==> config.mk <==
export PLATFORM = asap7
export DESIGN_NAME = iob_native_arbiter
export DESIGN_NICKNAME = d
export VERILOG_FILES = /design/src/rtl/iob_native_arbiter.sv
export SDC_FILE = /design/constraint.sdc
export NUM_CORES = 1
export LEC_CHECK = 0
export ABC_AREA = 1
export BUFFER_PORTS_ARGS = -buffer_cell BUFx2_ASAP7_75t_R
export CORE_AREA = 3 3 11.5 12.6
export CORNER = WC
export DETAILED_ROUTE_END_ITERATION = 7
export DIE_AREA = 0 0 14.5 15.6
export GPL_ROUTABILITY_DRIVEN = 0
export GPL_TIMING_DRIVEN = 0
export PLACE_DENSITY = 0.82
export SYNTH_ARGS = -nofsm -noshare
export SYNTH_HDL_FRONTEND = slang
export SYNTH_SLANG_ARGS = --single-unit
==> constraint.sdc <==
# times in ps, capacitances in fF
create_clock -name clk -period 520 [get_ports clk]
set_clock_uncertainty 5 [all_clocks]
set_input_delay 78 -clock clk [delete_from_list [all_inputs] [get_ports clk]]
set_output_delay 78 -clock clk [all_outputs]
set_load 0.5 [all_outputs]
==> src/rtl/iob_native_arbiter.sv <==
// Round-robin arbiter sharing one native slave port among N_MASTERS requesters.
// Grant is held for a whole transaction; a watchdog completes transactions the slave never answers.
module iob_native_arbiter #(
    parameter int N_MASTERS = 2,
    parameter int ADDR_W    = 32,
    parameter int DATA_W    = 32,
    parameter int TIMEOUT_W = 8,
    localparam int GRANT_W  = $clog2(N_MASTERS),
    localparam int STRB_W   = DATA_W / 8
) (
    input  logic                          clk,
    input  logic                          rst,
    input  logic [N_MASTERS-1:0]          m_valid,
    input  logic [N_MASTERS*ADDR_W-1:0]   m_addr,
    input  logic [N_MASTERS*DATA_W-1:0]   m_wdata,
    input  logic [N_MASTERS*STRB_W-1:0]   m_wstrb,
    output logic [DATA_W-1:0]             m_rdata,
    output logic [N_MASTERS-1:0]          m_ready,
    output logic                          s_valid,
    output logic [ADDR_W-1:0]             s_addr,
    output logic [DATA_W-1:0]             s_wdata,
    output logic [STRB_W-1:0]             s_wstrb,
    input  logic [DATA_W-1:0]             s_rdata,
    input  logic                          s_ready,
    output logic [GRANT_W-1:0]            grant,
    output logic                          busy,
    output logic                          timeout_err
);

    typedef enum logic {
        IDLE = 1'b0,
        BUSY = 1'b1
    } state_t;

    state_t               state_q, state_d;
    logic [GRANT_W-1:0]   grant_q, grant_d;
    logic [GRANT_W-1:0]   last_grant_q, last_grant_d;
    logic [TIMEOUT_W-1:0] wdog_q, wdog_d;

    logic                 found;
    logic [GRANT_W-1:0]   cand;

    // NOTE: state registers use non-blocking assignments so every flop samples pre-edge values.
    always_ff @(posedge clk or posedge rst) begin
        if (rst) begin
            state_q      <= IDLE;
            grant_q      <= '0;
            last_grant_q <= GRANT_W'(N_MASTERS - 1);
            wdog_q       <= '0;
        end else begin
            state_q      <= state_d;
            grant_q      <= grant_d;
            last_grant_q <= last_grant_d;
            wdog_q       <= wdog_d;
        end
    end

    // NOTE: every signal assigned here gets a default first, so no path can infer a latch.
    always_comb begin
        state_d      = state_q;
        grant_d      = grant_q;
        last_grant_d = last_grant_q;
        wdog_d       = wdog_q;
        m_ready      = '0;
        timeout_err  = 1'b0;
        found        = 1'b0;
        cand         = '0;

        case (state_q)
            IDLE: begin
                wdog_d = '0;
                // Scan starts just past the previous owner; indices >= N_MASTERS never occur.
                for (int k = 1; k <= N_MASTERS; k++) begin
                    cand = GRANT_W'((int'(last_grant_q) + k) % N_MASTERS);
                    if (!found && m_valid[cand]) begin
                        found   = 1'b1;
                        grant_d = cand;
                    end
                end
                if (found) begin
                    state_d = BUSY;
                end
            end
            BUSY: begin
                if (s_ready) begin
                    m_ready[grant_q] = 1'b1;
                    last_grant_d     = grant_q;
                    state_d          = IDLE;
                    wdog_d           = '0;
                end else if (!m_valid[grant_q]) begin
                    // Master withdrew: release without completion and keep its priority.
                    state_d = IDLE;
                    wdog_d  = '0;
                end else if (wdog_q == '1) begin
                    m_ready[grant_q] = 1'b1;
                    timeout_err      = 1'b1;
                    last_grant_d     = grant_q;
                    state_d          = IDLE;
                    wdog_d           = '0;
                end else begin
                    wdog_d = wdog_q + 1'b1;
                end
            end
            default: state_d = IDLE;
        endcase
    end

    assign busy    = (state_q == BUSY);
    assign grant   = grant_q;
    assign s_valid = busy && m_valid[grant_q];
    assign s_addr  = m_addr[int'(grant_q)*ADDR_W +: ADDR_W];
    assign s_wdata = m_wdata[int'(grant_q)*DATA_W +: DATA_W];
    assign s_wstrb = s_valid ? m_wstrb[int'(grant_q)*STRB_W +: STRB_W] : '0;
    assign m_rdata = timeout_err ? '1 : s_rdata;

endmodule

=== Yosys cells after proc, flatten, opt, wreduce, memory -nomap -nowiden ===
Index checks and enable logic that the tools add are counted.

* Register bits: 11
* Bits of input ports: 173
* Output and inout port bits: 106
* Word-level logic and storage cells: 61

* $add $sub $neg: 3
* $lt $le $gt $ge: 4
* Eq/ne operators: 1
* Shift-type cells: 3
* Mux-type cells: 36
* Bitwise logic cells: 1
* Reductions and logical operators: 9

{| class="wikitable"
|+ Operators by type and width
! cell !! number
|-
| $shiftx 64x7->32 || 2
|-
| $mux 32 || 1
|-
| $mux 1 || 24
|-
| $mux 8 || 3
|-
| $pmux 8 s2 || 1
|-
| $add 8x1->8 const B || 1
|-
| $eq 8x8->1 const B || 1
|-
| $mux 2 || 4
|-
| $shiftx 8x4->4 || 1
|-
| $lt 1x2->1 const B || 3
|-
| $reduce_bool 2->1 || 3
|-
| $mux 4 || 1
|-
| $logic_and 1x1->1 || 3
|-
| $reduce_and 3->1 || 1
|-
| $add 1x1->1 const B || 2
|-
| $pmux 1 s2 || 1
|-
| $reduce_and 2->1 || 1
|-
| $demux 1 s1 || 1
|-
| $ge 1x1->1 const B || 1
|-
| $logic_not 1->1 || 1
|-
| $not 1->1 || 1
|}

=== Depth between registers and ports, before layout ===
Gate-level depths: netlist (run 1).

* Depth in word-level cells: 11
* Gate-level depth with buffers: 7
* Mapped depth without buffers: 6

=== Worst setup path before layout (run 1) ===
No wires, ideal clock.

* Kind: flip-flop to output port
* Start: register grant_q, in the netlist grant
* End: output port m_rdata[23]
* Arrival: 317.6 ps
* Data required time: 437.0 ps
* Setup slack: 119.4 ps
* Cell stages (with the launch flop): 8
* Cell sequence: DFFASRHQNx1 > BUFx6f > INVx5 > AND2x2 > OAI21x1 > NOR2x2 > BUFx6f > AO21x1

* Word-level cells in the longest chain between the ends: 6

{| class="wikitable"
|+ Ends and longest elaborated chain
! element !! RTL line !! text
|-
| start, declared || 36 || <nowiki>logic [GRANT_W-1:0] grant_q, grant_d;</nowiki>
|-
| start signal, assigned || 52 || <nowiki>grant_q <= grant_d;</nowiki>
|-
| $mux 1 (not written as such) (2 in a row) || 90 || <nowiki>end else if (!m_valid[grant_q]) begin</nowiki>
|-
| $mux 1 || 90 ||
|-
| $mux 1 || 85 || <nowiki>if (s_ready) begin</nowiki>
|-
| $mux 1 || 69 || <nowiki>case (state_q)</nowiki>
|-
| $mux 32 || 114 || <nowiki>assign m_rdata = timeout_err ? '1 : s_rdata;</nowiki>
|-
| end, declared || 17 || <nowiki>output logic [DATA_W-1:0] m_rdata,</nowiki>
|}

No other way between the ends. The select of a mux whose other input is x is not followed.

=== Worst setup path after layout (run 1) ===
* Start: register grant_q, in the netlist grant
* End: output port m_rdata[9]

The elaborated chain is that of the path after synthesis.

==> results.md, run 1 <==
* Status: finished, final reports clean
* Final nets at roughly 730
* Worst r2r src: grant
* CP startpoint kind: register
* Crit path required time at about 440 ps
* Total GRT Usage at 0.0929
* Drc violations at 0
* Synth area leader: AO21x1
* GRT overflow at 0
* Yosys warns at 1
* Final wirelength at ~1800 µm
* Measured slew at the worst slew-check pin at ~150 ps
* Area contributors post-synth: AO21x1, AND2x2, DFFASRHQNx1, BUFx2, NOR2x1
* Leakage at 0.597 µW
* Final Hold Viols at 0
* Global routing usage on M4 at 0.0758
* GRT Max-Usage Layer: M3
* Clk slew on worst S/H paths at 30 ps
* Design area at about 50 µm²
* Total of max-cap violations at 0
* Antenna cell count at 0
* R2r setup slk at approximately 140 ps
* Post-route worst setup slack at ~24 ps
* Clock Sinks at 11
* Placement Cell Area at 49.0 µm²
* Critical R2R Capture: wdog_q[6]
* Vias in the first global route at around 3700
* Die area at between 200 and 250 µm²
* Crit Path Max Fanout at 10
* Setup_tns at 0 ps
* Total CTS buffers at 3
* R2R cell count at 8
* Relative slew margins at 0.545
* Sequential share of the synthesized area at 0.158
* Crit path arrival time at 413 ps
* Yosys top cell area share at 0.332
* Commonest cells post-synth: AO21x1, AND2x2, BUFx2
* Iter 0 DRT Violations at 98
* Pre-CTS WS at ~58 ps
* Ys flop type: DFFASRHQNx1
* Share of cells above drive strength 1 at 0.716
* Filler cell count at ~480
* Tightest Hold Check Type: input port to async pin
* Die W at 14.5 µm
* CTS tree: done
* Core ar. at about 77 µm²
* Worst-Skew Late Latency at 59 ps
* Vias post-DR at about 3700
* Unrepaired setup endpoints after global routing: false
* Via-per-instance ratio at between 5 and 6
* CTS root buf: BUFx2
* H-tree Lvls at 1
* Post-synthesis instance total at ~260
* FP Rows at 34
* Asr flop ratio synth at 1.00
* Largest net degree at the start of global routing at 12
* Count leader, synth: AO21x1
* M2 usage at 0.139
* Final Util at 0.645
* Total power draw at 286 µW
* Max Fclk at roughly 2.0 GHz
* Final Setup Violations at 0
* Critical path class: register to primary output
* I/O Pins at around 280
* Post-Syn Area at 26.3 µm²
* GRT M3 Usage at 0.155
* Clock Path Buffers at 2
* Max IR drop VDD at 1.48 mV
* Port bufs at between 200 and 300
* First-pass GRT wire length at around 2500 µm
* FF+latch count, synth at 11
* Post-DP HPWL at 1720 µm
* Final antenna-violating net count at 0
* Fin crit period at between 400 and 500 ps
* Initial Utilization at 0.341
* Routed length per instance at slightly below 3 µm
* Synth-to-Final Area Change at 89.3%
* Die height at about 16 µm
* Worst setup EP type: primary output
* PD cells at about 5700 nW/µm²
* Drt first pass iters at 4
* Pins Over Slew Limit at 0
* Netlist cell types at 19
* Mean Syn Cell Area at roughly 0.10 µm²
* Tcrit/Tclk final at 0.953
## logic make-up (layout without fill, tap and decap cells)
family,after synthesis,count (layout),share of synthesized area
compound gates,107,107,0.363
simple gates,105,105,0.353
flops,11,11,0.158
xor+xnor,5,5,0.0304
other cells,1,11,0.00166
buf+inv,33,320,0.0935
## how the worst max path moves through the flow
stage / slack (ps) / depth (start not counted) / from / end
after global routing: 1 / 8 / grant / m_rdata[7]
after global placement: 65 / 8 / grant / m_rdata[9]
after floorplan: 119 / 7 / grant / m_rdata[23]
after detailed placement: 58 / 8 / grant / m_rdata[9]
after CTS: 13 / 6 / wdog_q[0] / m_rdata[9]
final: 24 / 8 / grant / m_rdata[9]
## sequential cells by signal, indices dropped and copies added, names as in the netlist
signal	cells
wdog_q	8
grant	1
busy	1
last_grant_q	1
## layout by cell type (no fill, tap or decap)
cell	Yosys	routed
AND3x1	5	5
NOR2x1	14	12
AO21x1	100	100
DFFASRHQNx1	11	11
AOI21x1	2	2
TIEHIx1	1	11
INVx2	2	2
INVx1	8	8
XOR2x2	4	4
XNOR2x2	1	1
BUFx6f	4	4
OAI21x1	4	4
NAND2x2	1	2
BUFx2	18	305
NOR2x2	1	3
AO32x1	1	1
INVx5	1	1
NAND2x1	6	5
AND2x2	78	78
## layout make-up
type | count | area [µm²] | share of cell area
plain buffers | 22 | 1.90 | 0.0380
clock buffers | 4 | 0.292 | 0.00585
inverters | 11 | 0.569 | 0.0114
multi-input cells | 217 | 19.8 | 0.398
flip-flops and latches | 11 | 4.17 | 0.0836
well taps | 68 | 1.98 | 0.0398
tie cells | 11 | 0.481 | 0.00965
repair buffers | 283 | 20.6 | 0.414
## per-layer routing
layer	wire (µm)	share of wire
M7	0	0
M3	666	0.36
M6	0	0
M5	370	0.20
M2	489	0.26
M4	318	0.17
## power by group
group / total, µW / switching, µW / internal, µW / leakage, µW
Combinational: 253 / 105 / 148 / 0.572
Sequential: 20.5 / 2.97 / 17.5 / 0.0216
Clock: 12.2 / 6.19 / 6.05 / 0.00377
Total: 286 / 114 / 171 / 0.597
## per-stage QoR
step                      hold slack (ps)  std cells
final                                43.6        627
after floorplan                      74.3        272
after CTS                            42.8        625
after detailed placement             78.8        618
after global routing                 44.1        627
after global placement               77.3        618
## what timing repair did
item	in CTS	in global routing
setup buffers	3	2
hold buffers	0	0
resized for setup	2	1
pin swaps	2	1
setup endpoints to repair	30	30
## worst max-delay path, stage by stage (launching register included)
cell	delay, ps
DFFASRHQNx1	89
BUFx6f	35
INVx5	17
AND2x2	33
OAI21x1	30
NOR2x2	38
BUFx6f	40
AO21x1	37
BUFx2	31
No activity file was read; power rests on OpenSTA's default activity.
==> run 2: changes to the inputs <==
--- a/config.mk
+++ b/config.mk
@@ -13,7 +13,7 @@
 export DIE_AREA = 0 0 14.5 15.6
 export GPL_ROUTABILITY_DRIVEN = 0
 export GPL_TIMING_DRIVEN = 0
-export PLACE_DENSITY = 0.82
+export PLACE_DENSITY = 0.84
 export SYNTH_ARGS = -nofsm -noshare
 export SYNTH_HDL_FRONTEND = slang
 export SYNTH_SLANG_ARGS = --single-unit
==> run 2 against run 1 <==
Wire length grew 0.70%. Register-to-register slack lost 8 ps. Sequential power is essentially flat. Combinational power grew 2%. Via count grew 1.6%. Flip-flop and latch count is the same. Critical path depth is the same. First-iteration DRC count shrank 54%. Total power grew 1.8%. Maximum frequency shrank 1.9%. Critical path type unchanged. Largest cell class unchanged. Largest power group unchanged.
==> results.md, run 2 (synthesis results as in run 1) <==
* Crit path required time at 437 ps (about the same)
* Total CTS buffers at 3 (unchanged)
* Final Setup Violations at 0 (unchanged)
* Routed length per instance at 2.94 µm (about the same)
* Routed wire length on M3 at 721 µm (+8.3%)
* Total GRT Usage at 0.0916 (-0.00133)
* Vias post-DR at 3800 (+1.6%)
* Hold buffers post-CTS at 0 (unchanged)
* Worst setup EP type: primary output
* Core ar. at 77.3 µm² (unchanged)
* WL M2 at 465 µm (-4.9%)
* CP Depth at 8 (unchanged)
* Share of cells above drive strength 1 at 0.716 (+0.000749)
* Worst path max stage delay at 90 ps (about the same)
* Antenna cell count at 0 (unchanged)
* R2R cell count at 8 (unchanged)
* Final wirelength at 1860 µm (+0.70%)
* Max Fclk at 1.98 GHz (-1.9%)
* I/O Pins at 279 (unchanged)
* H-tree Lvls at 1 (unchanged)
* Initial Utilization at 0.341 (unchanged)
* Via-per-instance ratio at 6.01 (+0.83%)
* CP bufs+invs at 4 (unchanged)
* Relative slew margins at 0.548 (+0.00320)
* Vias in the first global route at 3584 (-3.2%)
* Final antenna-violating net count at 0 (unchanged)
* Wire length on M4 at 319 µm (+0.31%)
* Max IR drop VDD at 1.46 mV (-1.8%)
* CP cell instances: BUFx6f -> INVx6 -> AND2x2 -> OAI21x1 -> NOR2x2 -> BUFx3 -> AO21x1 -> BUFx2
* PD cells at 5790 nW/µm² (+0.85%)
* Clock Path Buffers at 2 (unchanged)
* GRT overflow at 0 (unchanged)
* Setup_tns at 0 ps (unchanged)
* CP startpoint kind: register
* Leakage at 0.608 µW (+1.8%)
* Max reg flops at 8 (unchanged)
* Most flops, register: wdog_q
* Synth-to-Final Area Change at 91.0%
* Status: finished, final reports clean
* Drc violations at 0 (unchanged)
* Critical path class: register to primary output
* Die area at 226 µm² (unchanged)
* Die height at 15.6 µm (unchanged)
* Post-route worst setup slack at 15.0 ps (-9.45 ps)
* Post-DP HPWL at 1720 µm (-0.18%)
* Fin crit period at 505 ps (+9.45 ps)
* Tightest Hold Check Type: input port to async pin
* Total of max-cap violations at 0 (unchanged)
* CTS tree: done
* Die W at 14.5 µm (unchanged)
* FP Rows at 34 (unchanged)
* Commonest non-fill, non-tap cell in the layout: BUFx2
* Worst-Skew Late Latency at 58 ps (about the same)
* CTS root buf: BUFx2
* Pre-CTS WS at 62.1 ps (+4.37 ps)
* Measured slew at the worst slew-check pin at 145 ps (-1.02 ps)
* First-pass GRT wire length at 2450 µm (-1.4%)
* Drt first pass iters at 4 (unchanged)
* Crit Path Max Fanout at 6 (-4)
* Slowest CP cell: DFFASRHQNx1
* Final Hold Viols at 0 (unchanged)
* Clock Sinks at 11 (unchanged)
* Tcrit/Tclk final at 0.971 (+0.0182)
* Final nets at 738 (+0.68%)
* Most frequent cells in the layout: BUFx2, AO21x1, AND2x2
* Iter 0 DRT Violations at 45 (-54%)
* Largest net degree at the start of global routing at 12 (unchanged)
* Port bufs at 278 (unchanged)
* Crit path arrival time at 422 ps (+9 ps)
* Pins Over Slew Limit at 0 (unchanged)
* CP delay by family, top: buffers and inverters
* Clk slew on worst S/H paths at 30 ps (about the same)
[run 2: cell count changes in the layout (fill, tap and decap cells not counted)]
| cell | change |
|---|---|
| BUFx2 | -1 |
| NOR2x1 | +1 |
| INVx5 | -1 |
| BUFx3 | +5 |
| INVx6 | +1 |
[run 2: stage by stage]
stage	instance area (µm²)	utilization	instances	total power [µW]	hold slack (ps)
after floorplan	26.8	-	272	168	74.3
after global placement	49.0	0.634	618	273	76.8
after detailed placement	49.0	0.634	618	276	79.6
after CTS	49.5	0.641	624	289	45.7
after global routing	50.3	0.651	632	308	47.5
final	50.3	0.651	632	291	44.5
[run 2: final timing paths]
path | start | endpoint | slack (ps)
worst max-delay path | grant | m_rdata[28] | 15
worst min-delay path | rst | wdog_q[6] | 45
worst max register to register | grant | wdog_q[3] | 132
worst min register to register | last_grant_q | last_grant_q | 78
max in group asynchronous | rst | last_grant_q | 392
min in group clk | m_valid[0] | busy | 55
[run 2: report_power, final]
part	total, µW	switching (µW)	internal, µW
combinational	259	107	151
clock	12.1	6.06	6.05
sequential	20.5	2.96	17.6
[run 2: metal layers]
metal  global-route usage  vias to the layer above  share of wire
M2                  0.133                     1758           0.25
M5                 0.0928                        2           0.19
M1                      -                     1459              -
M3                  0.162                      384           0.39
M4                 0.0720                      197           0.17
M7                      0                        -              0
M6                      0                        0              0
[run 2: repair_timing]
action                     4_1_cts  5_1_grt
setup endpoints to repair       30       30
pin swaps                        1        3
gates cloned                     0        3
setup buffers                    2        6
gates resized for setup          1        6
[run 2: area by class of cell]
class                      instances  area (µm²)
tie                               11       0.481
buffer                            21        1.82
tap                               68        1.98
fill                             478        27.0
inverter                          11       0.583
multi-input combinational        218        19.9
timing repair buffer             288        21.1
sequential                        11        4.17
clock buffer                       4       0.292
==> run 3: changes to the inputs <==
==> config.mk (replaced) <==
export PLATFORM = asap7
export DESIGN_NAME = iob_native_arbiter
export DESIGN_NICKNAME = d
export VERILOG_FILES = /design/src/rtl/iob_native_arbiter.sv
export SDC_FILE = /design/constraint.sdc
export NUM_CORES = 1
export LEC_CHECK = 0
export BUFFER_PORTS_ARGS = -buffer_cell BUFx2_ASAP7_75t_R
export CORE_AREA = 3 3 11.7 12.8
export CORNER = WC
export DETAILED_ROUTE_END_ITERATION = 7
export DIE_AREA = 0 0 14.7 15.8
export GPL_ROUTABILITY_DRIVEN = 0
export GPL_TIMING_DRIVEN = 0
export PLACE_DENSITY = 0.83
export SYNTH_ARGS = -nofsm -noshare
export SYNTH_HDL_FRONTEND = slang
export SYNTH_SLANG_ARGS = --single-unit
==> run 3 against run 2 <==
The flow now finishes with violations (setup timing). Synthesized cell count is 5.0% lower. Non-clock buffer count is 6 higher. Sequential power hardly changed. Flip-flop and latch count stayed put. Cell area is 11% higher. Via count is 0.18% lower. Critical path type unchanged.
==> results.md, run 3 <==
* Final antenna-violating net count at 0 (unchanged)
* Via-per-instance ratio at 6.05 (+0.61%)
* Vias post-DR at 3793 (-0.18%)
* H-tree Lvls at 1 (unchanged)
* PD cells at 5390 nW/µm² (-6.8%)
* First-pass GRT wire length at 2570 µm (+5.0%)
* Clock Path Buffers at 2 (unchanged)
* Commonest non-fill, non-tap cell in the layout: BUFx2
* Final wirelength at 1920 µm (+3.4%)
* Worst-Skew Late Latency at 60 ps (+2 ps)
* Final nets at 731 (-0.95%)
* Fin crit period at 547 ps (+41.6 ps)
* Most frequent cells in the layout: BUFx2, AND2x2, AO21x1
* Drc violations at 0 (unchanged)
* CTS root buf: BUFx2
* Max IR drop VDD at 1.74 mV (+19%)
* Drt first pass iters at 3 (-1)
* Share of cells above drive strength 1 at 0.779 (+0.0629)
* Most flops, register: wdog_q
* Total of max-cap violations at 0 (unchanged)
* Antenna cell count at 0 (unchanged)
* Unrepaired setup endpoints after global routing: true
* Synth area leader: AND2x2
* Final Setup Violations at 32 (+32)
* Largest net degree at the start of global routing at 12 (unchanged)
* Design area at 55.8 µm² (+11%)
* Ys flop type: DFFASRHQNx1
* Crit path required time at 437 ps (about the same)
* GRT overflow at 0 (unchanged)
* Port bufs at 278 (unchanged)
* Commonest cells post-synth: AND2x2, AO21x1, OR2x6
* Die W at 14.7 µm (+1.4%)
* Vias in the first global route at 3751 (+4.7%)
* Tcrit/Tclk final at 1.05 (+0.0799)
* Core ar. at 81.6 µm² (+5.6%)
* Die height at 15.8 µm (+1.3%)
* Register Area at 4.17 µm² (unchanged)
* Final Hold Viols at 0 (unchanged)
* Post-synthesis instance total at 249 (-5.0%)
* Area contributors post-synth: AND2x2, AO21x1, OR2x6, DFFASRHQNx1, BUFx2
* Synth-to-Final Area Change at 97.0%
* Leakage at 0.808 µW (+33%)
* Yosys warns at 1 (unchanged)
* Netlist cell types at 24 (+5)
* FF+latch count, synth at 11 (unchanged)
* Initial Utilization at 0.347 (+0.00646)
* Routed length per instance at 3.07 µm (+4.3%)
* Measured slew at the worst slew-check pin at 146 ps (+1.51 ps)
* Crit Path Max Fanout at 5 (-1)
* Failing checks: setup timing
* Clk slew on worst S/H paths at 35 ps (+4 ps)
* I/O Pins at 279 (unchanged)
* Area of the multi-input gates at 21.8 µm² (+9.4%)
* Die area at 232 µm² (+2.7%)
* Iter 0 DRT Violations at 61 (+36%)
* Total GRT Usage at 0.0936 (+0.00200)
* CP startpoint kind: register
* Max Fclk at 1.83 GHz (-7.6%)
* Placement Cell Area at 51.1 µm² (+4.2%)
* Count leader, synth: AND2x2
* Post-route worst setup slack at -26.5 ps (-41.6 ps)
* Yosys top cell area share at 0.228 (-0.104)
* Mean Syn Cell Area at 0.114 µm² (+13%)
* FP Rows at 35 (+2.9%)
* Max reg flops at 8 (unchanged)
* Critical path class: register to primary output
* Filler cell count at 428 (-10%)
* Setup_tns at -760 ps (-760 ps)
* Pins Over Slew Limit at 0 (unchanged)
* Sequential share of the synthesized area at 0.147 (-0.0112)
* Tightest Hold Check Type: input port to async pin
* CTS tree: done
* Status: finished, violations left
* Relative slew margins at 0.543 (-0.00471)
* Post-Syn Area at 28.3 µm² (+7.6%)
* Worst setup EP type: primary output
* Asr flop ratio synth at 1.00 (unchanged)
* Crit path arrival time at 464 ps (+42 ps)
* Post-DP HPWL at 1690 µm (-1.3%)
* Total CTS buffers at 3 (unchanged)
* Clock Sinks at 11 (unchanged)
run 3: changes by cell type after synthesis, moves of 4 or more:
cell	change
AO21x1	-31
AND2x2	-4
OR2x6	+29
AND3x1	+6
NOR2x1	-14
run 3: layer usage:
metal | wire length, µm | up-vias | GRT usage
M1 | - | 1425 | -
M2 | 489 | 1763 | 0.146
M5 | 343 | 0 | 0.0847
M6 | 0 | 0 | 0
M4 | 356 | 183 | 0.0732
M7 | 0 | - | 0
M3 | 733 | 422 | 0.166
run 3: through the flow:
| stage | cells | power [µW] | worst slack [ps] | utilization | hold slack, ps |
|---|---|---|---|---|---|
| 2_1_floorplan | 259 | 168 | 39.6 | - | 81.5 |
| 3_3_place_gp | 607 | 275 | -1.81 | 0.626 | 96.9 |
| 3_5_place_dp | 607 | 277 | -7.22 | 0.626 | 95.4 |
| 4_1_cts | 624 | 302 | -32.8 | 0.682 | 42.1 |
| 5_1_grt | 627 | 319 | -38.2 | 0.684 | 43.9 |
| 6_report | 627 | 301 | -26.5 | 0.684 | 41.2 |
run 3: critical path, stage by stage, from the launching register on:
cell	delay [ps]
DFFASRHQNx1	98
OR5x1	97
NOR3x2	27
AND4x2	63
BUFx6f	37
BUFx12f	29
OR2x6	28
BUFx6f	21
run 3: where the power goes:
group,switching [µW],internal (µW)
clock,6.75,10.9
sequential,2.53,17.9
combinational,105,157
total,114,186
run 3: layout make-up:
| type | count | share of cell area |
|---|---|---|
| Timing Repair Buffer | 296 | 0.442 |
| Multi-Input combinational cell | 211 | 0.390 |
| Sequential cell | 11 | 0.0747 |
| Buffer | 19 | 0.0366 |
| Tap cell | 70 | 0.0366 |
| Tie cell | 11 | 0.00862 |
| Clock buffer | 4 | 0.00757 |
| Inverter | 5 | 0.00418 |
run 3: final timing paths:
path	cells after the start	slack, ps	startpoint	end
setup / recovery	7	-27	wdog_q[4]	m_rdata[29]
setup reg to reg	5	133	wdog_q[0]	wdog_q[6]
min in group clk	3	57	m_valid[0]	grant
hold reg to reg	2	96	wdog_q[7]	wdog_q[7]
max in group asynchronous	2	393	rst	last_grant_q
hold / removal	2	41	rst	wdog_q[2]
run 3: logic make-up after synthesis:
group                  share of synthesized area
AND/OR/NAND/NOR                            0.511
other                                    0.00154
flip-flops                                 0.147
XOR/XNOR                                  0.0113
buffers and inverters                     0.0844
AO/OA/AOI/OAI                              0.245
run 3: timing repair:
item                                    in CTS  in global routing
gates cloned                                 3                  0
hold buffers                                 0                  0
pin swaps                                   32                  6
endpoints found under the setup margin      33                 36
resized for setup                           85                  2
setup buffers                               10                  5
